Note: the PDK is modified. The flow below ran on ASAP7 with modified .lib files, in which the cells' delays, pin capacitances and power were randomly rescaled. The results are therefore not those of the original ASAP7. The other PDK files (.lef, .gds, wire RC) are unchanged.

`config.mk`:
```
export PLATFORM = asap7
export DESIGN_NAME = i2c_slave_regctl
export DESIGN_NICKNAME = d
export VERILOG_FILES = /design/src/rtl/i2c_pkg.sv /design/src/rtl/i2c_line_sync.sv /design/src/rtl/i2c_slave_regctl.sv
export SDC_FILE = /design/constraint.sdc
export NUM_CORES = 1
export LEC_CHECK = 0
export BUFFER_PORTS_ARGS = -buffer_cell BUFx2_ASAP7_75t_R
export CORE_AREA = 2 2 14 14.2
export CORNER = TC
export CTS_CLUSTER_SIZE = 14
export DETAILED_ROUTE_END_ITERATION = 10
export DIE_AREA = 0 0 16 16.2
export HOLD_SLACK_MARGIN = 12.0
export SYNTH_ARGS = -nofsm -noshare
export SYNTH_HDL_FRONTEND = slang
export SYNTH_SLANG_ARGS = --single-unit
export TC_NLDM_LIB_FILES = /design/modified/asap7sc7p5t_AO_RVT_TT_nldm_211120.lib /design/modified/asap7sc7p5t_INVBUF_RVT_TT_nldm_220122.lib /design/modified/asap7sc7p5t_OA_RVT_TT_nldm_211120.lib /design/modified/asap7sc7p5t_SIMPLE_RVT_TT_nldm_211120.lib /design/modified/asap7sc7p5t_SEQ_RVT_TT_nldm_220123.lib
```
`constraint.sdc`:
```
# times in ps, capacitances in fF
create_clock -name clock -period 530 [get_ports clock]
set_input_delay 53 -clock clock [delete_from_list [all_inputs] [get_ports clock]]
set_output_delay 53 -clock clock [all_outputs]
set_load 1 [all_outputs]
```
`src/rtl/i2c_pkg.sv`:
```
// Shared types and constants for the I2C register-access slave.
package i2c_pkg;

    typedef enum logic [3:0] {
        IDLE,
        ADDR,
        ADDR_ACK,
        PTR,
        PTR_ACK,
        WRITE,
        WRITE_ACK,
        READ,
        READ_ACK,
        HOLD
    } i2c_state_t;

    localparam logic I2C_ACK  = 1'b0;
    localparam logic I2C_NACK = 1'b1;
    localparam int   BYTE_W   = 8;

endpackage

```
`src/rtl/i2c_line_sync.sv`:
```
// Synchronises the raw SCL/SDA pads and derives one-clock edge, START and STOP pulses.
module i2c_line_sync #(
    parameter int SYNC_STAGES = 2
) (
    input  logic clock,
    input  logic reset_n,
    input  logic scl_in,
    input  logic sda_in,
    output logic sda,
    output logic scl_rise,
    output logic scl_fall,
    output logic start_det,
    output logic stop_det
);

    logic [SYNC_STAGES-1:0] scl_pipe;
    logic [SYNC_STAGES-1:0] sda_pipe;
    logic                   scl;
    logic                   scl_prev;
    logic                   sda_prev;

    // Flops reset to the idle-bus level so release from reset produces no false edges.
    always_ff @(posedge clock or negedge reset_n) begin
        if (!reset_n) begin
            scl_pipe <= '1;
            sda_pipe <= '1;
            scl_prev <= 1'b1;
            sda_prev <= 1'b1;
        end else begin
            scl_pipe <= {scl_pipe[SYNC_STAGES-2:0], scl_in};
            sda_pipe <= {sda_pipe[SYNC_STAGES-2:0], sda_in};
            scl_prev <= scl_pipe[SYNC_STAGES-1];
            sda_prev <= sda_pipe[SYNC_STAGES-1];
        end
    end

    assign scl       = scl_pipe[SYNC_STAGES-1];
    assign sda       = sda_pipe[SYNC_STAGES-1];
    assign scl_rise  = scl & ~scl_prev;
    assign scl_fall  = ~scl & scl_prev;
    assign start_det = scl & scl_prev & sda_prev & ~sda;
    assign stop_det  = scl & scl_prev & ~sda_prev & sda;

endmodule

```
`src/rtl/i2c_slave_regctl.sv`:
```
// I2C slave fronting a NUM_REGS x 8 register file with a pointer, auto-increment and
// write-pointer-then-read access; out-of-range bytes are NACKed.
module i2c_slave_regctl
    import i2c_pkg::*;
#(
    parameter logic [6:0] DEV_ADDR    = 7'h49,
    parameter int         NUM_REGS    = 16,
    parameter bit         WRAP        = 1'b1,
    parameter int         SYNC_STAGES = 2,
    localparam int        REG_AW      = (NUM_REGS > 1) ? $clog2(NUM_REGS) : 1
) (
    input  logic              clock,
    input  logic              reset_n,
    input  logic              scl_in,
    input  logic              sda_in,
    output logic              sda_oe,
    output logic [REG_AW-1:0] reg_addr,
    output logic [7:0]        reg_wdata,
    output logic              reg_we,
    output logic              reg_re,
    input  logic [7:0]        reg_rdata,
    output logic              busy,
    output logic              txn_done,
    output logic              err_nack
);

    logic              sda;
    logic              scl_rise;
    logic              scl_fall;
    logic              start_det;
    logic              stop_det;

    i2c_state_t        state;
    logic [2:0]        bit_cnt;
    logic              byte_done;
    logic [BYTE_W-1:0] shreg;
    logic              rw;
    logic              mack;
    logic              addr_acked;
    logic              rd_req;
    logic              rd_wait;
    logic [REG_AW-1:0] ptr;
    logic              ovf;
    logic [REG_AW-1:0] ptr_next;
    logic              ovf_next;

    i2c_line_sync #(.SYNC_STAGES(SYNC_STAGES)) u_sync (
        .clock     (clock),
        .reset_n   (reset_n),
        .scl_in    (scl_in),
        .sda_in    (sda_in),
        .sda       (sda),
        .scl_rise  (scl_rise),
        .scl_fall  (scl_fall),
        .start_det (start_det),
        .stop_det  (stop_det)
    );

    // Pointer advance: wrap to 0, or park on the last register and flag overflow.
    always_comb begin
        ptr_next = ptr + REG_AW'(1);
        ovf_next = ovf;
        if (32'(ptr) == 32'(NUM_REGS - 1)) begin
            if (WRAP) begin
                ptr_next = '0;
            end else begin
                ptr_next = ptr;
                ovf_next = 1'b1;
            end
        end
    end

    assign busy = (state != IDLE);

    always_ff @(posedge clock or negedge reset_n) begin
        if (!reset_n) begin
            state      <= IDLE;
            bit_cnt    <= '0;
            byte_done  <= 1'b0;
            shreg      <= '0;
            rw         <= 1'b0;
            mack       <= 1'b0;
            addr_acked <= 1'b0;
            rd_req     <= 1'b0;
            rd_wait    <= 1'b0;
            ptr        <= '0;
            ovf        <= 1'b0;
            sda_oe     <= 1'b0;
            reg_addr   <= '0;
            reg_wdata  <= '0;
            reg_we     <= 1'b0;
            reg_re     <= 1'b0;
            txn_done   <= 1'b0;
            err_nack   <= 1'b0;
        end else begin
            reg_we   <= 1'b0;
            reg_re   <= 1'b0;
            txn_done <= 1'b0;
            err_nack <= 1'b0;
            rd_req   <= 1'b0;
            rd_wait  <= rd_req;
            reg_addr <= ptr;
            if (start_det) begin
                state      <= ADDR;
                bit_cnt    <= '0;
                byte_done  <= 1'b0;
                sda_oe     <= 1'b0;
                addr_acked <= 1'b0;
            end else if (stop_det) begin
                txn_done   <= (state != IDLE) && addr_acked;
                state      <= IDLE;
                sda_oe     <= 1'b0;
                addr_acked <= 1'b0;
            end else begin
                case (state)
                    ADDR, PTR, WRITE: begin
                        if (scl_rise && !byte_done) begin
                            shreg <= {shreg[BYTE_W-2:0], sda};
                            if (bit_cnt == 3'd7) byte_done <= 1'b1;
                            else                 bit_cnt   <= bit_cnt + 3'd1;
                        end else if (scl_fall && byte_done) begin
                            byte_done <= 1'b0;
                            bit_cnt   <= '0;
                            if (state == ADDR) begin
                                if (shreg[7:1] == DEV_ADDR) begin
                                    state      <= ADDR_ACK;
                                    sda_oe     <= 1'b1;
                                    addr_acked <= 1'b1;
                                    rw         <= shreg[0];
                                    reg_re     <= shreg[0] & ~ovf;
                                    rd_req     <= shreg[0];
                                end else begin
                                    state <= HOLD;
                                end
                            end else if (state == PTR) begin
                                if ({24'd0, shreg} < 32'(NUM_REGS)) begin
                                    state  <= PTR_ACK;
                                    sda_oe <= 1'b1;
                                    ptr    <= REG_AW'(shreg);
                                    ovf    <= 1'b0;
                                end else begin
                                    state    <= HOLD;
                                    sda_oe   <= 1'b0;
                                    err_nack <= 1'b1;
                                end
                            end else begin
                                state <= WRITE_ACK;
                                if (!ovf) begin
                                    reg_we    <= 1'b1;
                                    reg_wdata <= shreg;
                                    reg_addr  <= ptr;
                                    sda_oe    <= 1'b1;
                                    ptr       <= ptr_next;
                                    ovf       <= ovf_next;
                                end else begin
                                    sda_oe   <= 1'b0;
                                    err_nack <= 1'b1;
                                end
                            end
                        end
                    end
                    ADDR_ACK: begin
                        if (scl_fall) begin
                            if (rw) begin
                                state   <= READ;
                                sda_oe  <= ~shreg[7];
                                shreg   <= {shreg[BYTE_W-2:0], 1'b0};
                                bit_cnt <= '0;
                            end else begin
                                state  <= PTR;
                                sda_oe <= 1'b0;
                            end
                        end
                    end
                    PTR_ACK, WRITE_ACK: begin
                        if (scl_fall) begin
                            state  <= WRITE;
                            sda_oe <= 1'b0;
                        end
                    end
                    READ: begin
                        if (scl_fall) begin
                            if (bit_cnt == 3'd7) begin
                                state   <= READ_ACK;
                                sda_oe  <= 1'b0;
                                bit_cnt <= '0;
                            end else begin
                                sda_oe  <= ~shreg[7];
                                shreg   <= {shreg[BYTE_W-2:0], 1'b0};
                                bit_cnt <= bit_cnt + 3'd1;
                            end
                        end
                    end
                    READ_ACK: begin
                        // The master's ACK triggers the next register fetch during SCL high.
                        if (scl_rise) begin
                            mack <= sda;
                            if (sda == I2C_ACK) begin
                                ptr      <= ptr_next;
                                ovf      <= ovf_next;
                                reg_addr <= ptr_next;
                                reg_re   <= ~ovf_next;
                                rd_req   <= 1'b1;
                            end
                        end else if (scl_fall) begin
                            if (mack == I2C_NACK) begin
                                state <= HOLD;
                            end else begin
                                state   <= READ;
                                sda_oe  <= ~shreg[7];
                                shreg   <= {shreg[BYTE_W-2:0], 1'b0};
                                bit_cnt <= '0;
                            end
                        end
                    end
                    default: begin
                        sda_oe <= 1'b0;
                    end
                endcase
                // Read data arrives one clock after the strobe; overflowed reads return all ones.
                if (rd_wait) shreg <= ovf ? 8'hFF : reg_rdata;
            end
        end
    end

endmodule

```
`asap7_excerpts/config.mk`:
```
# From asap7/config.mk (excerpt)
# The design's config.mk overrides what is set with ?=.
export DONT_USE_CELLS          = *x1p*_ASAP7* *xp*_ASAP7*
export DONT_USE_CELLS          += SDF* ICG*
export IO_PLACER_H             ?= M4
export IO_PLACER_V             ?= M5
export MIN_ROUTING_LAYER       ?= M2
export MIN_CLK_ROUTING_LAYER   ?= M4
export MAX_ROUTING_LAYER       ?= M7
```
`asap7_excerpts/tech.lef`:
```
# From asap7/lef/asap7_tech_1x_201209.lef (excerpt)
LAYER M2
  TYPE ROUTING ;
  DIRECTION HORIZONTAL ;
  WIDTH 0.018 ;
  PITCH 0.045 0.036 ;
END M2
LAYER M3
  TYPE ROUTING ;
  DIRECTION VERTICAL ;
  PITCH 0.036 ;
  WIDTH 0.018 ;
END M3
LAYER M4
  TYPE ROUTING ;
  DIRECTION HORIZONTAL ;
  PITCH 0.048 ;
  WIDTH 0.024 ;
END M4
LAYER M5
  TYPE ROUTING ;
  DIRECTION VERTICAL ;
  PITCH 0.048 ;
  WIDTH 0.024 ;
END M5
LAYER M6
  TYPE ROUTING ;
  DIRECTION HORIZONTAL ;
  PITCH 0.064 ;
  WIDTH 0.032 ;
END M6
LAYER M7
  TYPE ROUTING ;
  DIRECTION VERTICAL ;
  PITCH 0.064 ;
  WIDTH 0.032 ;
  TYPE ROUTING ;
  DIRECTION VERTICAL ;
END M7
# From asap7/lef/asap7sc7p5t_28_R_1x_220121a.lef (excerpt)
SITE asap7sc7p5t
  CLASS CORE ;
  SIZE 0.054 BY 0.270 ;
END asap7sc7p5t
```
`asap7_excerpts/setRC.tcl`:
```
# From asap7/setRC.tcl (excerpt)
# Resistance in kohm and capacitance in fF, per um of wire. Final timing uses extracted values instead.
set_layer_rc -layer M2 -resistance 4.62311E-02 -capacitance 1.84542E-01
set_layer_rc -layer M3 -resistance 3.63251E-02 -capacitance 1.53955E-01
set_layer_rc -layer M4 -resistance 2.03083E-02 -capacitance 1.89434E-01
set_layer_rc -layer M5 -resistance 1.93005E-02 -capacitance 1.71593E-01
set_layer_rc -layer M6 -resistance 1.18619E-02 -capacitance 1.76146E-01
set_layer_rc -layer M7 -resistance 1.25311E-02 -capacitance 1.47030E-01
set_wire_rc -signal -resistance 3.23151E-02 -capacitance 1.73323E-01
set_wire_rc -clock -resistance 5.13971E-02 -capacitance 1.44549E-01
```
`asap7_excerpts/modified/cells.lib`:
```
/* modified .lib: these are not the original PDK's values */
/* An excerpt, not the whole library; the values are the modified ones that the flow read. It holds,
   for a selection of cell families, the type with the most total area after synthesis (run 1). It
   also covers part of the worst setup path after synthesis (run 1). Delay tables are given for some
   arcs of that path, cut to the rows and columns near its slews and loads. Of an arc's conditions,
   only those that set its delay on the path are kept. Further tables are examples, with their first
   few index points only. All files have the units and conditions of the first. Other cells,
   attributes and tables are omitted. */
/* /design/modified/asap7sc7p5t_AO_RVT_TT_nldm_211120.lib (modified) */
library (asap7sc7p5t_AO_RVT_TT_nldm_211120) {
  delay_model : table_lookup;
  capacitive_load_unit (1,ff);
  leakage_power_unit : "1pW";
  time_unit : "1ps";
  voltage_unit : "1V";
  nom_voltage : 0.7;
  lu_table_template (delay_template_7x7_x1) {
    variable_1 : input_net_transition;
    variable_2 : total_output_net_capacitance;
  }
  power_lut_template (power_template_7x7_x1) {
    variable_1 : input_transition_time;
    variable_2 : total_output_net_capacitance;
  }
  cell (AO21x1_ASAP7_75t_R) {
    area : 0.08748;
    leakage_power () {
      value : 72.7998;
    }
    pin (Y) {
      direction : output;
      function : "(A1 * A2) + (B)";
      max_capacitance : 46.08;
      timing () {
        related_pin : "A1";
        timing_sense : positive_unate;
        timing_type : combinational;
        cell_rise (delay_template_7x7_x1) {
          index_1 ("5, 10, 20");
          index_2 ("0.72, 1.44");
          values ( \
            "22.0453, 26.3723", \
            "23.5102, 27.835", \
            "26.2009, 30.5303" \
          );
        }
      }
      internal_power () {
        related_pin : "B";
        when : "(!A1 * !A2)";
        rise_power (power_template_7x7_x1) {
          index_1 ("5, 10, 20");
          index_2 ("0.72, 1.44, 2.88");
          values ( \
            "0.0798469, 0.0830495, 0.0856715", \
            "0.0765605, 0.0795822, 0.0823006", \
            "0.0733404, 0.0758872, 0.0793176" \
          );
        }
      }
    }
    pin (A1) {
      direction : input;
      capacitance : 0.795116;
      rise_capacitance : 0.795116;
      fall_capacitance : 0.782895;
    }
    pin (A2) {
      direction : input;
      capacitance : 0.815129;
      rise_capacitance : 0.815129;
      fall_capacitance : 0.814542;
    }
    pin (B) {
      direction : input;
      capacitance : 0.816154;
      rise_capacitance : 0.807249;
      fall_capacitance : 0.816154;
    }
  }
}
/* /design/modified/asap7sc7p5t_INVBUF_RVT_TT_nldm_220122.lib (modified) */
library (asap7sc7p5t_INVBUF_RVT_TT_nldm_211120) {
  lu_table_template (delay_template_7x7_x1) {
    variable_1 : input_net_transition;
    variable_2 : total_output_net_capacitance;
  }
  cell (BUFx2_ASAP7_75t_R) {
    area : 0.0729;
    leakage_power () {
      value : 81.8556;
    }
    pin (Y) {
      direction : output;
      function : "A";
      max_capacitance : 92.16;
    }
    pin (A) {
      direction : input;
      capacitance : 0.764019;
      rise_capacitance : 0.764019;
      fall_capacitance : 0.763949;
    }
  }
  cell (BUFx6f_ASAP7_75t_R) {
    area : 0.1458;
    pin (Y) {
      direction : output;
      function : "A";
      max_capacitance : 184.32;
      timing () {
        related_pin : "A";
        timing_sense : positive_unate;
        timing_type : combinational;
        cell_fall (delay_template_7x7_x1) {
          index_1 ("20, 40");
          index_2 ("11.52, 23.04, 46.08");
          values ( \
            "30.2438, 37.6869, 51.9012", \
            "37.1861, 44.6903, 58.8857" \
          );
        }
      }
    }
    pin (A) {
      direction : input;
      capacitance : 1.7201;
      rise_capacitance : 1.71842;
      fall_capacitance : 1.7201;
    }
  }
  cell (INVx1_ASAP7_75t_R) {
    area : 0.04374;
    leakage_power () {
      value : 29.6721;
    }
    pin (Y) {
      direction : output;
      function : "!A";
      max_capacitance : 46.08;
      timing () {
        related_pin : "A";
        timing_sense : negative_unate;
        timing_type : combinational;
        cell_rise (delay_template_7x7_x1) {
          index_1 ("5, 10, 20");
          index_2 ("0.72, 1.44");
          values ( \
            "9.04837, 12.892", \
            "11.3962, 15.2168", \
            "15.1871, 20.0019" \
          );
        }
      }
    }
    pin (A) {
      direction : input;
      capacitance : 0.824504;
      rise_capacitance : 0.824504;
      fall_capacitance : 0.824131;
    }
  }
}
/* /design/modified/asap7sc7p5t_OA_RVT_TT_nldm_211120.lib (modified) */
library (asap7sc7p5t_OA_RVT_TT_nldm_211120) {
  lu_table_template (delay_template_7x7_x1) {
    variable_1 : input_net_transition;
    variable_2 : total_output_net_capacitance;
  }
  power_lut_template (power_template_7x7_x1) {
    variable_1 : input_transition_time;
    variable_2 : total_output_net_capacitance;
  }
  cell (OA211x2_ASAP7_75t_R) {
    area : 0.11664;
    pin (Y) {
      direction : output;
      function : "(A1 * B * C) + (A2 * B * C)";
      max_capacitance : 92.16;
      timing () {
        related_pin : "C";
        timing_sense : positive_unate;
        timing_type : combinational;
        when : "(A1 * A2 * B)";
        cell_fall (delay_template_7x7_x1) {
          index_1 ("20, 40, 80, 160");
          index_2 ("1.44, 2.88");
          values ( \
            "85.0501, 93.2798", \
            "100.543, 108.761", \
            "129.464, 137.816", \
            "174.728, 184.013" \
          );
        }
      }
    }
    pin (A1) {
      direction : input;
      capacitance : 0.556425;
      rise_capacitance : 0.55076;
      fall_capacitance : 0.556425;
    }
    pin (A2) {
      direction : input;
      capacitance : 0.589275;
      rise_capacitance : 0.588982;
      fall_capacitance : 0.589275;
    }
    pin (B) {
      direction : input;
      capacitance : 0.448946;
      rise_capacitance : 0.448946;
      fall_capacitance : 0.441806;
    }
    pin (C) {
      direction : input;
      capacitance : 0.461078;
      rise_capacitance : 0.461078;
      fall_capacitance : 0.451276;
    }
  }
  cell (OA21x2_ASAP7_75t_R) {
    area : 0.10206;
    leakage_power () {
      value : 151.149;
    }
    pin (Y) {
      direction : output;
      function : "(A1 * B) + (A2 * B)";
      max_capacitance : 92.16;
      internal_power () {
        related_pin : "B";
        when : "(!A1 * A2)";
        rise_power (power_template_7x7_x1) {
          index_1 ("5, 10");
          index_2 ("1.44, 2.88");
          values ( \
            "0.0943976, 0.0989593", \
            "0.0923852, 0.0968094" \
          );
        }
      }
    }
    pin (A1) {
      direction : input;
      capacitance : 0.63234;
      rise_capacitance : 0.623745;
      fall_capacitance : 0.63234;
    }
    pin (A2) {
      direction : input;
      capacitance : 0.666776;
      rise_capacitance : 0.665673;
      fall_capacitance : 0.666776;
    }
    pin (B) {
      direction : input;
      capacitance : 0.652826;
      rise_capacitance : 0.652826;
      fall_capacitance : 0.644227;
    }
  }
}
/* /design/modified/asap7sc7p5t_SIMPLE_RVT_TT_nldm_211120.lib (modified) */
library (asap7sc7p5t_SIMPLE_RVT_TT_nldm_211120) {
  lu_table_template (delay_template_7x7_x1) {
    variable_1 : input_net_transition;
    variable_2 : total_output_net_capacitance;
  }
  cell (AND2x2_ASAP7_75t_R) {
    area : 0.08748;
    leakage_power () {
      value : 73.3951;
    }
    pin (Y) {
      direction : output;
      function : "(A * B)";
      max_capacitance : 92.16;
      timing () {
        related_pin : "A";
        timing_sense : positive_unate;
        timing_type : combinational;
        cell_rise (delay_template_7x7_x1) {
          index_1 ("5, 10, 20");
          index_2 ("1.44, 2.88, 5.76");
          values ( \
            "35.7113, 42.2964, 53.7375", \
            "37.9374, 44.5026, 55.9877", \
            "42.18, 48.734, 60.1898" \
          );
        }
      }
    }
    pin (A) {
      direction : input;
      capacitance : 0.575158;
      rise_capacitance : 0.575158;
      fall_capacitance : 0.559423;
    }
    pin (B) {
      direction : input;
      capacitance : 0.626323;
      rise_capacitance : 0.62597;
      fall_capacitance : 0.626323;
    }
  }
  cell (NAND2x1_ASAP7_75t_R) {
    area : 0.08748;
    leakage_power () {
      value : 44.7054;
    }
    pin (Y) {
      direction : output;
      function : "(!A) + (!B)";
      max_capacitance : 46.08;
    }
    pin (A) {
      direction : input;
      capacitance : 1.04959;
      rise_capacitance : 1.04959;
      fall_capacitance : 1.01121;
    }
    pin (B) {
      direction : input;
      capacitance : 1.04975;
      rise_capacitance : 1.04817;
      fall_capacitance : 1.04975;
    }
  }
  cell (NAND2x2_ASAP7_75t_R) {
    area : 0.1458;
    pin (Y) {
      direction : output;
      function : "(!A) + (!B)";
      max_capacitance : 92.16;
      timing () {
        related_pin : "B";
        timing_sense : negative_unate;
        timing_type : combinational;
        cell_rise (delay_template_7x7_x1) {
          index_1 ("20, 40, 80");
          index_2 ("1.44, 2.88");
          values ( \
            "27.3051, 34.3462", \
            "36.5102, 45.9722", \
            "49.588, 62.7225" \
          );
        }
        cell_fall (delay_template_7x7_x1) {
          index_1 ("20, 40");
          index_2 ("2.88, 5.76");
          values ( \
            "26.9474, 36.2988", \
            "34.6446, 47.3761" \
          );
        }
      }
    }
    pin (A) {
      direction : input;
      capacitance : 2.03737;
      rise_capacitance : 2.03737;
      fall_capacitance : 1.95839;
    }
    pin (B) {
      direction : input;
      capacitance : 2.16189;
      rise_capacitance : 2.16043;
      fall_capacitance : 2.16189;
    }
  }
  cell (NOR2x1_ASAP7_75t_R) {
    area : 0.08748;
    leakage_power () {
      value : 41.852;
    }
    pin (Y) {
      direction : output;
      function : "(!A * !B)";
      max_capacitance : 46.08;
      timing () {
        related_pin : "A";
        timing_sense : negative_unate;
        timing_type : combinational;
        cell_rise (delay_template_7x7_x1) {
          index_1 ("5, 10");
          index_2 ("0.72, 1.44");
          values ( \
            "19.0871, 24.8571", \
            "22.1793, 27.9949" \
          );
        }
      }
    }
    pin (A) {
      direction : input;
      capacitance : 1.06144;
      rise_capacitance : 1.02157;
      fall_capacitance : 1.06144;
    }
    pin (B) {
      direction : input;
      capacitance : 1.07821;
      rise_capacitance : 1.07821;
      fall_capacitance : 1.07559;
    }
  }
  cell (OR3x1_ASAP7_75t_R) {
    area : 0.08748;
    leakage_power () {
      value : 92.8593;
    }
    pin (Y) {
      direction : output;
      function : "(A) + (B) + (C)";
      max_capacitance : 46.08;
    }
    pin (A) {
      direction : input;
      capacitance : 0.63883;
      rise_capacitance : 0.63883;
      fall_capacitance : 0.636565;
    }
    pin (B) {
      direction : input;
      capacitance : 0.597307;
      rise_capacitance : 0.585082;
      fall_capacitance : 0.597307;
    }
    pin (C) {
      direction : input;
      capacitance : 0.597616;
      rise_capacitance : 0.584251;
      fall_capacitance : 0.597616;
    }
  }
  cell (OR4x1_ASAP7_75t_R) {
    area : 0.10206;
    pin (Y) {
      direction : output;
      function : "(A) + (B) + (C) + (D)";
      max_capacitance : 46.08;
      timing () {
        related_pin : "B";
        timing_sense : positive_unate;
        timing_type : combinational;
        cell_fall (delay_template_7x7_x1) {
          index_1 ("20, 40");
          index_2 ("1.44, 2.88");
          values ( \
            "52.4213, 60.7302", \
            "58.2512, 66.6112" \
          );
        }
      }
    }
    pin (A) {
      direction : input;
      capacitance : 0.643869;
      rise_capacitance : 0.643869;
      fall_capacitance : 0.639898;
    }
    pin (B) {
      direction : input;
      capacitance : 0.596003;
      rise_capacitance : 0.58436;
      fall_capacitance : 0.596003;
    }
    pin (C) {
      direction : input;
      capacitance : 0.591599;
      rise_capacitance : 0.579991;
      fall_capacitance : 0.591599;
    }
    pin (D) {
      direction : input;
      capacitance : 0.612611;
      rise_capacitance : 0.599175;
      fall_capacitance : 0.612611;
    }
  }
  cell (TIEHIx1_ASAP7_75t_R) {
    area : 0.04374;
    leakage_power () {
      value : 0.491026;
    }
    pin (H) {
      direction : output;
      function : "1";
    }
  }
  cell (XNOR2x2_ASAP7_75t_R) {
    area : 0.16038;
    leakage_power () {
      value : 186.864;
    }
    pin (Y) {
      direction : output;
      function : "(A * B) + (!A * !B)";
      max_capacitance : 92.16;
    }
    pin (A) {
      direction : input;
      capacitance : 1.17691;
      rise_capacitance : 1.17176;
      fall_capacitance : 1.17691;
    }
    pin (B) {
      direction : input;
      capacitance : 1.13782;
      rise_capacitance : 1.13782;
      fall_capacitance : 1.01128;
    }
  }
  cell (XOR2x2_ASAP7_75t_R) {
    area : 0.16038;
    pin (Y) {
      direction : output;
      function : "(A * !B) + (!A * B)";
      max_capacitance : 92.16;
      timing () {
        related_pin : "B";
        timing_sense : negative_unate;
        timing_type : combinational;
        when : "A";
        cell_rise (delay_template_7x7_x1) {
          index_1 ("80, 160");
          index_2 ("1.44, 2.88, 5.76");
          values ( \
            "81.1225, 87.0318, 97.1719", \
            "99.7561, 105.706, 115.864" \
          );
        }
      }
    }
    pin (A) {
      direction : input;
      capacitance : 1.11421;
      rise_capacitance : 1.01537;
      fall_capacitance : 1.11421;
    }
    pin (B) {
      direction : input;
      capacitance : 1.17616;
      rise_capacitance : 1.17616;
      fall_capacitance : 1.16685;
    }
  }
}
/* /design/modified/asap7sc7p5t_SEQ_RVT_TT_nldm_220123.lib (modified) */
library (asap7sc7p5t_SEQ_RVT_TT_nldm_220123) {
  lu_table_template (delay_template_7x7) {
    variable_1 : input_net_transition;
    variable_2 : total_output_net_capacitance;
  }
  power_lut_template (passive_power_template_7x1) {
    variable_1 : input_transition_time;
  }
  cell (DFFASRHQNx1_ASAP7_75t_R) {
    area : 0.37908;
    leakage_power () {
      value : 256.814;
    }
    pin (QN) {
      direction : output;
      function : "IQN";
      max_capacitance : 46.08;
      timing () {
        related_pin : "CLK";
        timing_sense : non_unate;
        timing_type : rising_edge;
        cell_fall (delay_template_7x7) {
          index_1 ("5, 10");
          index_2 ("2.88, 5.76, 11.52");
          values ( \
            "108.218, 129.839, 164.639", \
            "111.002, 132.623, 167.43" \
          );
        }
      }
    }
    pin (CLK) {
      direction : input;
      capacitance : 0.583253;
      rise_capacitance : 0.583253;
      fall_capacitance : 0.580981;
      internal_power () {
        when : "(!D * !RESETN * !SETN * !QN)";
        rise_power (passive_power_template_7x1) {
          index_1 ("5, 10");
          values ( \
            "0.170889, 0.169029" \
          );
        }
      }
    }
    pin (D) {
      direction : input;
      capacitance : 0.707716;
      rise_capacitance : 0.707716;
      fall_capacitance : 0.704031;
    }
    pin (RESETN) {
      direction : input;
      capacitance : 0.932135;
      rise_capacitance : 0.932135;
      fall_capacitance : 0.929028;
    }
    pin (SETN) {
      direction : input;
      capacitance : 1.36011;
      rise_capacitance : 1.35732;
      fall_capacitance : 1.36011;
    }
    ff (IQN,IQNN) {
      clear : "!SETN";
      clocked_on : "CLK";
      next_state : "!D";
      preset : "!RESETN";
    }
  }
}
```
Results with the modified .lib:
The excerpt's cells in the synthesized netlist (run 1)
Instances and area: DFFASRHQNx1 (count 47, area 17.817 um^2); OA21x2 (count 25, area 2.552 um^2); AO21x1 (count 27, area 2.362 um^2); INVx1 (count 49, area 2.143 um^2); NAND2x1 (count 18, area 1.575 um^2); AND2x2 (count 17, area 1.487 um^2); OR3x1 (count 17, area 1.487 um^2); OA211x2 (count 11, area 1.283 um^2); NOR2x1 (count 12, area 1.050 um^2); XNOR2x2 (count 5, area 0.802 um^2); OR4x1 (count 7, area 0.714 um^2); XOR2x2 (count 3, area 0.481 um^2); BUFx2 (count 6, area 0.437 um^2); NAND2x2 (count 2, area 0.292 um^2); BUFx6f (count 1, area 0.146 um^2); TIEHIx1 (count 1, area 0.044 um^2); other types (21) (count 65, area 7.159 um^2); all cells (count 313, area 41.830 um^2).

Worst setup path after synthesis (run 1), arc by arc
No wires, ideal clock.

Kind: flip-flop to flip-flop. Launch clock arrival: 0.0 ps.

Arcs: DFFASRHQNx1 (pins CLK to QN, transitions rise to fall, input transition 0.0 ps, load capacitance 6.15 fF, cell delay 129.4 ps, output arrival 129.4 ps); XOR2x2 (pins B to Y, transitions fall to rise, input transition 94.7 ps, load capacitance 3.60 fF, cell delay 93.0 ps, output arrival 222.4 ps); NAND2x2 (pins B to Y, transitions rise to fall, input transition 36.6 ps, load capacitance 4.71 fF, cell delay 41.1 ps, output arrival 263.5 ps); OA211x2 (pins C to Y, transitions fall to fall, input transition 57.7 ps, load capacitance 2.22 fF, cell delay 117.8 ps, output arrival 381.3 ps); OR4x1 (pins B to Y, transitions fall to fall, input transition 37.9 ps, load capacitance 1.72 fF, cell delay 59.3 ps, output arrival 440.6 ps); BUFx6f (pins A to Y, transitions fall to fall, input transition 26.9 ps, load capacitance 11.78 fF, cell delay 32.8 ps, output arrival 473.4 ps); NAND2x2 (pins B to Y, transitions fall to rise, input transition 20.4 ps, load capacitance 0.65 fF, cell delay 23.6 ps, output arrival 497.0 ps); OA21x2 (pins B to Y, transitions rise to rise, input transition 30.4 ps, load capacitance 0.71 fF, cell delay 51.4 ps, output arrival 548.4 ps).

Data arrival time: 548.4 ps. Required time: 485.1 ps. Path slack: -63.3 ps.

Results with the modified .lib:
==> impl_metrics.csv, run 1 <==
group,metric,value,unit
outcome,outcome,"finished clean",
floorplanning,die_h,16.20,um
routing,drc_errors,0,
cts,clock-sinks,47,
floorplanning,io_pins,30,
power,leakagePower,28.69,nW
power,pwr-share-clk,12.4,%
sta,fin_skew,4.670,ps
sta,slew-limit-headroom,50.71,%
synthesis,synth_top_area_share,42.59,%
critical_path,worstSetupEndpointType,"flop",
floorplanning,coreArea,141.8,um2
sta,clock.fmax,1888,MHz
global_routing,track_usage,4.591,%
synthesis,syn_area,41.83,um2
synthesis,yosysMostFrequentCell,"INVx1",
critical_path,reg2reg_from,"state[2]",
sta,setup_viol,0,
power,intPower,0.2027,mW
routing,wl_m4,78,um
critical_path,critPathLaunch,"state[2]",
sta,whs,18.74,ps
routing,route.m3.wl,466,um
sta,worst_pin_slew,157.7,ps
global_routing,grtUsagem3,9.341,%
global_routing,grt_pass1_wl,1558,um
power,total_power,0.4523,mW
sta,finalCritPeriodShare,99.93,%
critical_path,cpLargestDelayFamily,"simple AND/OR/NAND/NOR gates",
sta,tns,0,ps
critical_path,worstPathArrival,576,ps
cts,cts-root-buf,"BUFx4",
synthesis,yosys-top-cells-area,"DFFASRHQNx1, OA21x2, AO21x1",
power,switchingPower,0.2496,mW
synthesis,synth_commonest_cells,"INVx1, DFFASRHQNx1, AO21x1",
synthesis,synth_warnings,1,
floorplanning,die_width,16,um
synthesis,yosysSeqAreaShare,42.59,%
power,p_sw_share,55.19,%
power,combPwrFrac,64.8,%
floorplanning,die_area,259.2,um2
critical_path,worstSetupPathType,"flop to flop",
final_layout,areaGrowthSynthToFinish,26.98,%
critical_path,crit_fanout,3,
routing,dr.pass1.iters,4,
cts,clk_latency,71,ps
critical_path,reg2reg_to,"state[0]",
critical_path,cp.depth,6,
final_layout,antenna_cells,0,
place,dpl-instance-area,51.04,um2
critical_path,reg2regPathDepth,6,
critical_path,crit_path_max_incr_delay,120,ps
floorplanning,std_cell_rows,44,
power,seq_power_share,22.7,%
sta,hold_violations,0,
synthesis,synth_seq_cells,47,
global_routing,grt.m2_usage,10.61,%
routing,wl_m2,398,um
floorplanning,start_util,29.50,%
critical_path,cp_slowest_cell,"DFFASRHQNx1",
critical_path,crit_buf_inv,0,
cts,cts_tree,"built",
synthesis,avgSynthCellArea,0.1336,um2
final_layout,drive_gt1_share,39.36,%
routing,vias,3250,
critical_path,crit_end,"state[0]",
routing,wire_per_inst,1.823,um
synthesis,async_flop_share,100.0,%
hold_path,min_path_type,"primary input to flop",
critical_path,path_cells,"AND3x2 > XNOR2x2 > OA211x2 > OR4x1 > NAND2x2 > OA21x2",
routing,drt_iter0_markers,73,
synthesis,synth.largest_area_cell,"DFFASRHQNx1",
critical_path,required,577,ps
global_routing,grt_use_m4,1.371,%
sta,setup_slack,0.3765,ps
final_layout,final_area,53.11,um2
routing,ant_nets,0,
place,dpl.hpwl,749.1,um
power,irDropWorstVdd,1678,uV
sta,slew_viol_final,0,
final_layout,nets,448,
synthesis,synthCells,313,
critical_path,startpoint_type,"flop",
routing,vias_per_cell,6.190,
cts,path_clk_slew,36,ps
sta,rsz0062_at_grt,"true",
sta,fin_crit,529.6,ps
place,port_buffers,29,
power,p_per_area,8515,nW/um2
routing,routed_wl,957,um
synthesis,synth-main-ff-cell,"DFFASRHQNx1",
synthesis,synth_cell_type_count,37,
critical_path,ff2ff_setup_slack,0.4,ps
cts,h-tree-depth,2,
global_routing,overflow,0,
cts,cts.path.max_buffers,2,
place,gp_congestion,0.5572,
global_routing,grt.busiest_layer,"M2",
place,post-place-ws,-13.33,ps
cts,cts_buffers,5,
run,maxCapViolations,0,
global_routing,grt_max_degree,29,
global_routing,grt_pass1_vias,3087,
==> stage by stage <==
stage / std cells / utilization [%]
global placement: 503 / 36.00
floorplan: 359 / -
global route: 525 / 37.46
CTS: 522 / 37.10
detailed placement: 503 / 36.00
finish: 525 / 37.46
==> cell type report <==
cell class / count / area (um2)
sequential: 47 / 17.82
tap: 88 / 2.566
inverter: 50 / 2.202
tie: 47 / 2.056
fill: 733 / 88.66
timing repair buffer: 83 / 6.867
multi-input combinational: 202 / 20.86
clock buffer: 5 / 0.5103
clock inverter: 3 / 0.2333
==> repair_timing <==
item / in CTS / in global routing
resized for setup: 0 / 5
setup endpoints to repair: 13 / 20
endpoints found under the hold margin: 21 / 0
setup buffers: 1 / 3
pin swaps: 5 / 4
cloned: 0 / 0
hold buffers: 10 / 0
==> worst min-delay path by stage <==
stage                 start                 end  cells past startpoint
3_5_place_dp         scl_in  u_sync.scl_pipe[0]                      1
5_1_grt        reg_rdata[4]            shreg[4]                      3
6_report       reg_rdata[7]            shreg[7]                      3
2_1_floorplan       reset_n  u_sync.scl_pipe[0]                      0
3_3_place_gp         scl_in  u_sync.scl_pipe[0]                      1
4_1_cts        reg_rdata[7]            shreg[7]                      3
==> power groups by stage <==
stage	Sequential (mW)	Clock, mW	Combinational (mW)
3_5_place_dp	0.105	0	0.286
4_1_cts	0.103	0.0570	0.289
2_1_floorplan	0.103	0	0.230
3_3_place_gp	0.105	0	0.283
6_report	0.103	0.0562	0.293
5_1_grt	0.105	0.0605	0.310
==> worst min-delay path, stage by stage <==
cell and delay, ps:
BUFx2 17, AO21x1 25, AO21x1 27
==> metal layers <==
metal	part of all wire [%]	vias to the layer above
M7	0	-
M6	0	0
M5	1.4	0
M4	8.2	20
M3	49	160
M2	42	1804
M1	-	1266
==> sequential cells by signal, indices dropped and copies added (netlist names), 2 cells and up <==
name             flops
reg_addr             4
state                4
reg_wdata            8
ptr                  4
u_sync.sda_pipe      2
u_sync.scl_pipe      2
shreg                8
bit_cnt              3
==> kinds of logic (layout without fill, tap and decap cells) <==
logic type	Yosys count	count (layout)	share of synthesized area, %
flops	47	47	42.59
buf+inv	63	141	8.191
other cells	1	47	0.1046
simple gates	102	102	22.76
xor+xnor	8	8	3.067
compound gates	92	92	23.28
==> layout by cell type (no fill, tap or decap), drive strengths merged, types with 3 or more instances in the layout <==
| master | netlist | layout |
|---|---|---|
| AOI21 | 9 | 9 |
| OR3 | 17 | 17 |
| NOR2 | 13 | 13 |
| OAI21 | 5 | 5 |
| AO21 | 27 | 27 |
| TIEHI | 1 | 47 |
| OA211 | 11 | 11 |
| AND3 | 15 | 15 |
| AO32 | 7 | 7 |
| BUF | 13 | 88 |
| NAND2 | 20 | 20 |
| INV | 50 | 53 |
| XOR2 | 3 | 3 |
| AND4 | 6 | 6 |
| AO22 | 5 | 5 |
| DFFASRHQN | 47 | 47 |
| OR2 | 3 | 3 |
| XNOR2 | 5 | 5 |
| AND2 | 18 | 18 |
| OR4 | 9 | 9 |
| OA21 | 25 | 25 |
No activity file was read; power rests on OpenSTA's default activity.
==> run 2: changes to the inputs <==
--- a/config.mk
+++ b/config.mk
@@ -6,13 +6,16 @@
 export NUM_CORES = 1
 export LEC_CHECK = 0
 export BUFFER_PORTS_ARGS = -buffer_cell BUFx2_ASAP7_75t_R
-export CORE_AREA = 2 2 14 14.2
+export CORE_AREA = 2 2 13.9 14.1
 export CORNER = TC
 export CTS_CLUSTER_SIZE = 14
 export DETAILED_ROUTE_END_ITERATION = 10
-export DIE_AREA = 0 0 16 16.2
+export DIE_AREA = 0 0 15.9 16.1
 export HOLD_SLACK_MARGIN = 12.0
+export SKIP_CTS_REPAIR_TIMING = 1
 export SYNTH_ARGS = -nofsm -noshare
 export SYNTH_HDL_FRONTEND = slang
+export SYNTH_HIERARCHICAL = 1
+export SYNTH_MINIMUM_KEEP_SIZE = 0
 export SYNTH_SLANG_ARGS = --single-unit
 export TC_NLDM_LIB_FILES = /design/modified/asap7sc7p5t_AO_RVT_TT_nldm_211120.lib /design/modified/asap7sc7p5t_INVBUF_RVT_TT_nldm_220122.lib /design/modified/asap7sc7p5t_OA_RVT_TT_nldm_211120.lib /design/modified/asap7sc7p5t_SIMPLE_RVT_TT_nldm_211120.lib /design/modified/asap7sc7p5t_SEQ_RVT_TT_nldm_220123.lib
Results with the modified .lib:
==> impl_metrics.csv, run 2 <==
group,metric,value,unit
critical_path,worstPathArrival,627,ps
outcome,violations,"negative setup slack",
sta,slew_viol_final,0,
synthesis,synthAdderAreaFrac,0,%
synthesis,yosysSeqAreaShare,42.67,%
sta,setup_slack,-57.08,ps
synthesis,synthCells,307,
place,gp_congestion,0.5768,
synthesis,async_flop_share,100.0,%
final_layout,antenna_cells,0,
synthesis,synth_cell_type_count,33,
sta,whs,16.37,ps
routing,vias,3293,
routing,wire_per_inst,1.777,um
routing,ant_nets,0,
sta,fin_crit,587.1,ps
final_layout,drive_gt1_share,44.22,%
synthesis,yosys-top-cells-area,"DFFASRHQNx1, OA21x2, INVx1",
floorplanning,start_util,29.72,%
synthesis,synthSimpleGateAreaFrac,25.77,%
sta,worst_pin_slew,133.2,ps
floorplanning,coreArea,140.5,um2
sta,hold_violations,0,
floorplanning,io_pins,30,
synthesis,synth_comb_area_leader,"simple AND/OR/NAND/NOR gates",
sta,finalCritPeriodShare,110.8,%
outcome,outcome,"finished with violations",
critical_path,startpoint_type,"flop",
place,dpl.hpwl,747.2,um
global_routing,overflow,0,
cts,cts_tree,"built",
critical_path,worstSetupPathType,"flop to flop",
synthesis,synth_top_area_share,42.67,%
floorplanning,std_cell_rows,44,
cts,clock-sinks,47,
floorplanning,die_h,16.10,um
global_routing,grt_pass1_vias,2941,
routing,dr.pass1.iters,2,
final_layout,final_area,56.03,um2
cts,cts.path.max_buffers,2,
synthesis,yosys.area_share.xor_xnor,2.689,%
final_layout,layout_commonest_cell,"BUFx3",
synthesis,avgSynthCellArea,0.1360,um2
floorplanning,die_width,15.90,um
final_layout,reg_top3,"reg_wdata x8, shreg x8",
routing,route.m3.wl,472,um
final_layout,nets,462,
synthesis,synth_compound_area_share,22.07,%
sta,clock.fmax,1703,MHz
hold_path,min_path_type,"primary input to flop",
place,dpl-instance-area,53.76,um2
synthesis,yosysMostFrequentCell,"DFFASRHQNx1",
cts,h-tree-depth,2,
global_routing,grt_pass1_wl,1498,um
run,maxCapViolations,0,
cts,cts-root-buf,"BUFx4",
final_layout,final_cell_mix,"BUFx3, DFFASRHQNx1, TIEHIx1",
routing,drt_iter0_markers,98,
routing,routed_wl,956,um
final_layout,areaGrowthSynthToFinish,34.18,%
cts,path_clk_slew,33,ps
sta,rsz0062_at_grt,"true",
synthesis,synth-main-ff-cell,"DFFASRHQNx1",
routing,drc_errors,0,
sta,setup_viol,27,
power,leakagePower,31.01,nW
cts,cts_buffers,5,
sta,slew-limit-headroom,58.37,%
cts,clk_latency,70,ps
place,port_buffers,29,
synthesis,syn_area,41.76,um2
routing,wl_m2,383,um
power,irDropWorstVdd,1640,uV
global_routing,grt_max_degree,26,
critical_path,crit_fanout,8,
global_routing,track_usage,4.522,%
synthesis,synth.largest_area_cell,"DFFASRHQNx1",
critical_path,required,570,ps
routing,vias_per_cell,6.121,
floorplanning,die_area,256.0,um2
synthesis,synth_commonest_cells,"DFFASRHQNx1, INVx1, OA21x2",
synthesis,synth_warnings,33,
synthesis,synth_seq_cells,47,
power,p_per_area,8042,nW/um2
sta,fin_skew,5.894,ps
critical_path,worstSetupEndpointType,"flop",
routing,wl_m4,78,um
## run 2: changes by cell type in the layout (fill, tap and decap cells not counted), sizes merged, moves of 5 or more
cell / change
AO22: -5
AO32: -6
NOR2: +10
BUF: +19
INV: -8
AO21: -12
## run 2: final cells by class
class,instances,area [um2]
Inverter,44,1.968
Fill cell,725,84.46
Multi-Input combinational cell,204,22.47
Tie cell,47,2.056
Clock inverter,1,0.07290
Sequential cell,47,17.82
Tap cell,88,2.566
Clock buffer,6,0.5832
Timing Repair Buffer,101,8.500
## run 2: layer usage
layer / vias to the layer above / track usage (%) / share of wire, %
M5: 0 / 1.162 / 2.2
M7: - / 0 / 0
M6: 0 / 0 / 0
M3: 143 / 8.876 / 49
M2: 1846 / 10.39 / 40
M1: 1289 / - / -
M4: 15 / 1.546 / 8.2
## run 2: critical path: stages, from the launching register on
cell and delay [ps]:
DFFASRHQNx1 116, INVx2 30, NOR2x2 38, INVx2 27
OA211x2 82, OR4x1 62, OA31x2 88, OA21x2 89
AOI21x1 24
## run 2: worst paths after layout
check                                   start            endpoint  slack (ps)  cells after the start
max in group asynchronous             reset_n        reg_wdata[0]         406                      5
hold / removal                   reg_rdata[1]            shreg[1]          16                      3
setup reg to reg           u_sync/scl_pipe[1]            shreg[4]         -57                      8
hold reg to reg            u_sync/sda_pipe[0]  u_sync/sda_pipe[1]          79                      1
setup / recovery           u_sync/scl_pipe[1]            shreg[4]         -57                      8
min in group asynchronous             reset_n     u_sync/scl_prev          27                      4
## run 2: power by group
part           leakage [nW]  switching (mW)  internal, mW
clock                 0.444          0.0398        0.0117
sequential             6.78          0.0230        0.0743
combinational          23.8           0.191         0.110
total                  31.0           0.254         0.196
## run 2: kinds of logic (layout without fill, tap and decap cells)
kind of cell	count (synthesis)	count (layout)
flops	47	47
other cells	2	47
buf+inv	54	152
simple gates	115	115
compound gates	82	82
xor+xnor	7	7
## run 2: stage by stage
step           TNS, ps  util [%]  setup WS [ps]  power [mW]  std cells
3_3_place_gp    -558.4     38.26         -52.06      0.3918        517
3_5_place_dp    -667.5     38.26         -58.02      0.3943        517
6_report        -644.5     39.88         -57.08      0.4506        538
2_1_floorplan    -1321         -         -90.45      0.3232        352
5_1_grt          -1042     39.88         -70.95      0.4722        538
4_1_cts         -740.1     38.73         -63.10      0.4468        524
==> run 3: changes to the inputs <==
--- a/config.mk
+++ b/config.mk
@@ -12,6 +12,7 @@
 export DETAILED_ROUTE_END_ITERATION = 10
 export DIE_AREA = 0 0 15.9 16.1
 export HOLD_SLACK_MARGIN = 12.0
+export SETUP_SLACK_MARGIN = 30.0
 export SKIP_CTS_REPAIR_TIMING = 1
 export SYNTH_ARGS = -nofsm -noshare
 export SYNTH_HDL_FRONTEND = slang
Results with the modified .lib:
==> impl_metrics.csv, run 3 (synthesis results as in run 2) <==
group,metric,value,unit
outcome,outcome,"finished with violations",
outcome,violations,"negative setup slack",
sta,fin_skew,6.151,ps
cts,clock-sinks,47,
sta,hold_violations,0,
critical_path,worstPathArrival,636,ps
sta,setup_slack,-64.03,ps
final_layout,drive_gt1_share,45.61,%
power,p_per_area,8265,nW/um2
sta,worst_pin_slew,142.9,ps
final_layout,antenna_cells,0,
floorplanning,die_h,16.10,um
cts,h-tree-depth,2,
hold_path,min_path_type,"primary input to flop",
sta,fin_crit,594.0,ps
global_routing,track_usage,4.627,%
critical_path,worstSetupEndpointType,"flop",
final_layout,areaGrowthSynthToFinish,37.81,%
critical_path,required,572,ps
global_routing,grt_max_degree,25,
power,p_sw_share,55.37,%
cts,cts_buffers,5,
sta,finalCritPeriodShare,112.1,%
floorplanning,die_area,256.0,um2
power,irDropWorstVdd,2380,uV
routing,vias,3387,
floorplanning,start_util,29.72,%
final_layout,final.fill_count,737,
critical_path,startpoint_type,"flop",
sta,slew-limit-headroom,55.34,%
power,combPwrFrac,67.0,%
routing,routed_wl,986,um
critical_path,worstSetupPathType,"flop to flop",
routing,ant_nets,0,
final_layout,layout_commonest_cell,"BUFx3",
final_layout,nets,478,
final_layout,post-route-util,40.96,%
routing,dr.pass1.iters,4,
routing,drt_iter0_markers,108,
floorplanning,coreArea,140.5,um2
routing,drc_errors,0,
global_routing,grt_pass1_wl,1535,um
place,dpl.hpwl,769.8,um
floorplanning,die_width,15.90,um
floorplanning,io_pins,30,
sta,clock.fmax,1683,MHz
global_routing,grt_pass1_vias,3051,
global_routing,overflow,0,
floorplanning,std_cell_rows,44,
power,pwr-share-clk,12.3,%
final_layout,reg_top3,"reg_wdata x8, shreg x8",
power,switchingPower,0.2634,mW
power,leakagePower,32.68,nW
routing,wire_per_inst,1.777,um
critical_path,crit_fanout,8,
place,gp_congestion,0.5771,
sta,whs,17.22,ps
power,seq_power_share,20.6,%
power,intPower,0.2122,mW
sta,slew_viol_final,0,
cts,clk_latency,71,ps
cts,cts_tree,"built",
power,total_power,0.4756,mW
final_layout,final_cell_mix,"BUFx3, DFFASRHQNx1, TIEHIx1",
run,maxCapViolations,0,
sta,setup_viol,29,
cts,cts.path.max_buffers,2,
place,port_buffers,29,
routing,vias_per_cell,6.103,
sta,rsz0062_at_grt,"true",
cts,cts-root-buf,"BUFx4",
cts,path_clk_slew,34,ps
==> run 3: cell count changes in the layout (fill, tap and decap cells not counted), sizes merged <==
cell  previous run  this run
BUF            107       124
==> run 3: worst paths after layout <==
path	from	to	slack, ps	cells after the start
setup / recovery	u_sync/scl_pipe[1]	shreg[3]	-64	9
hold / removal	reg_rdata[1]	shreg[1]	17	3
setup reg to reg	u_sync/scl_pipe[1]	shreg[3]	-64	9
hold reg to reg	u_sync/sda_pipe[0]	u_sync/sda_pipe[1]	74	1
max in group asynchronous	reset_n	u_sync/scl_prev	418	4
min in group asynchronous	reset_n	shreg[0]	29	4
==> run 3: critical path: stages, from the launching register on <==
cell and delay (ps):
DFFASRHQNx1 122, INVx2 35, NOR2x2 41, INVx2 34, OA211x2 69, OA21x2 59, OA31x2 98, NOR2x2 45
BUFx6f 39, AOI21x1 19
==> run 3: final cells by class <==
class                      count  area (um2)  area share [%]
multi-input combinational    204       22.29           38.74
sequential                    47       17.82           30.96
timing repair buffer         117       9.973           17.33
tap                           88       2.566           4.459
tie                           47       2.056           3.572
inverter                      44       1.968           3.420
clock buffer                   7      0.7873           1.368
clock inverter                 1     0.08748          0.1520
==> run 3: metal layers <==
layer,wire length [um],vias to the layer above,GRT usage (%)
M1,-,1322,-
M2,381,1890,10.24
M3,503,155,9.295
M4,76,20,1.593
M5,24,0,1.335
M6,0,0,0
M7,0,-,0
==> run 3: stage by stage <==
step / instances / setup slack, ps / setup TNS (ps) / area, um2
after global routing: 555 / -79.92 / -1198 / 57.55
final: 555 / -64.03 / -768.5 / 57.55
after floorplan: 352 / -90.45 / -1314 / 44.73
after CTS: 533 / -84.02 / -1267 / 55.33
after global placement: 525 / -67.59 / -1046 / 54.46
after detailed placement: 525 / -75.64 / -1193 / 54.46
==> run 3: power groups by stage <==
stage | combinational (mW) | clock [mW] | sequential (mW)
after floorplan | 0.217 | 0 | 0.106
after global placement | 0.303 | 0 | 0.100
after detailed placement | 0.307 | 0 | 0.101
after CTS | 0.308 | 0.0600 | 0.0988
after global routing | 0.334 | 0.0631 | 0.100
final | 0.319 | 0.0587 | 0.0981
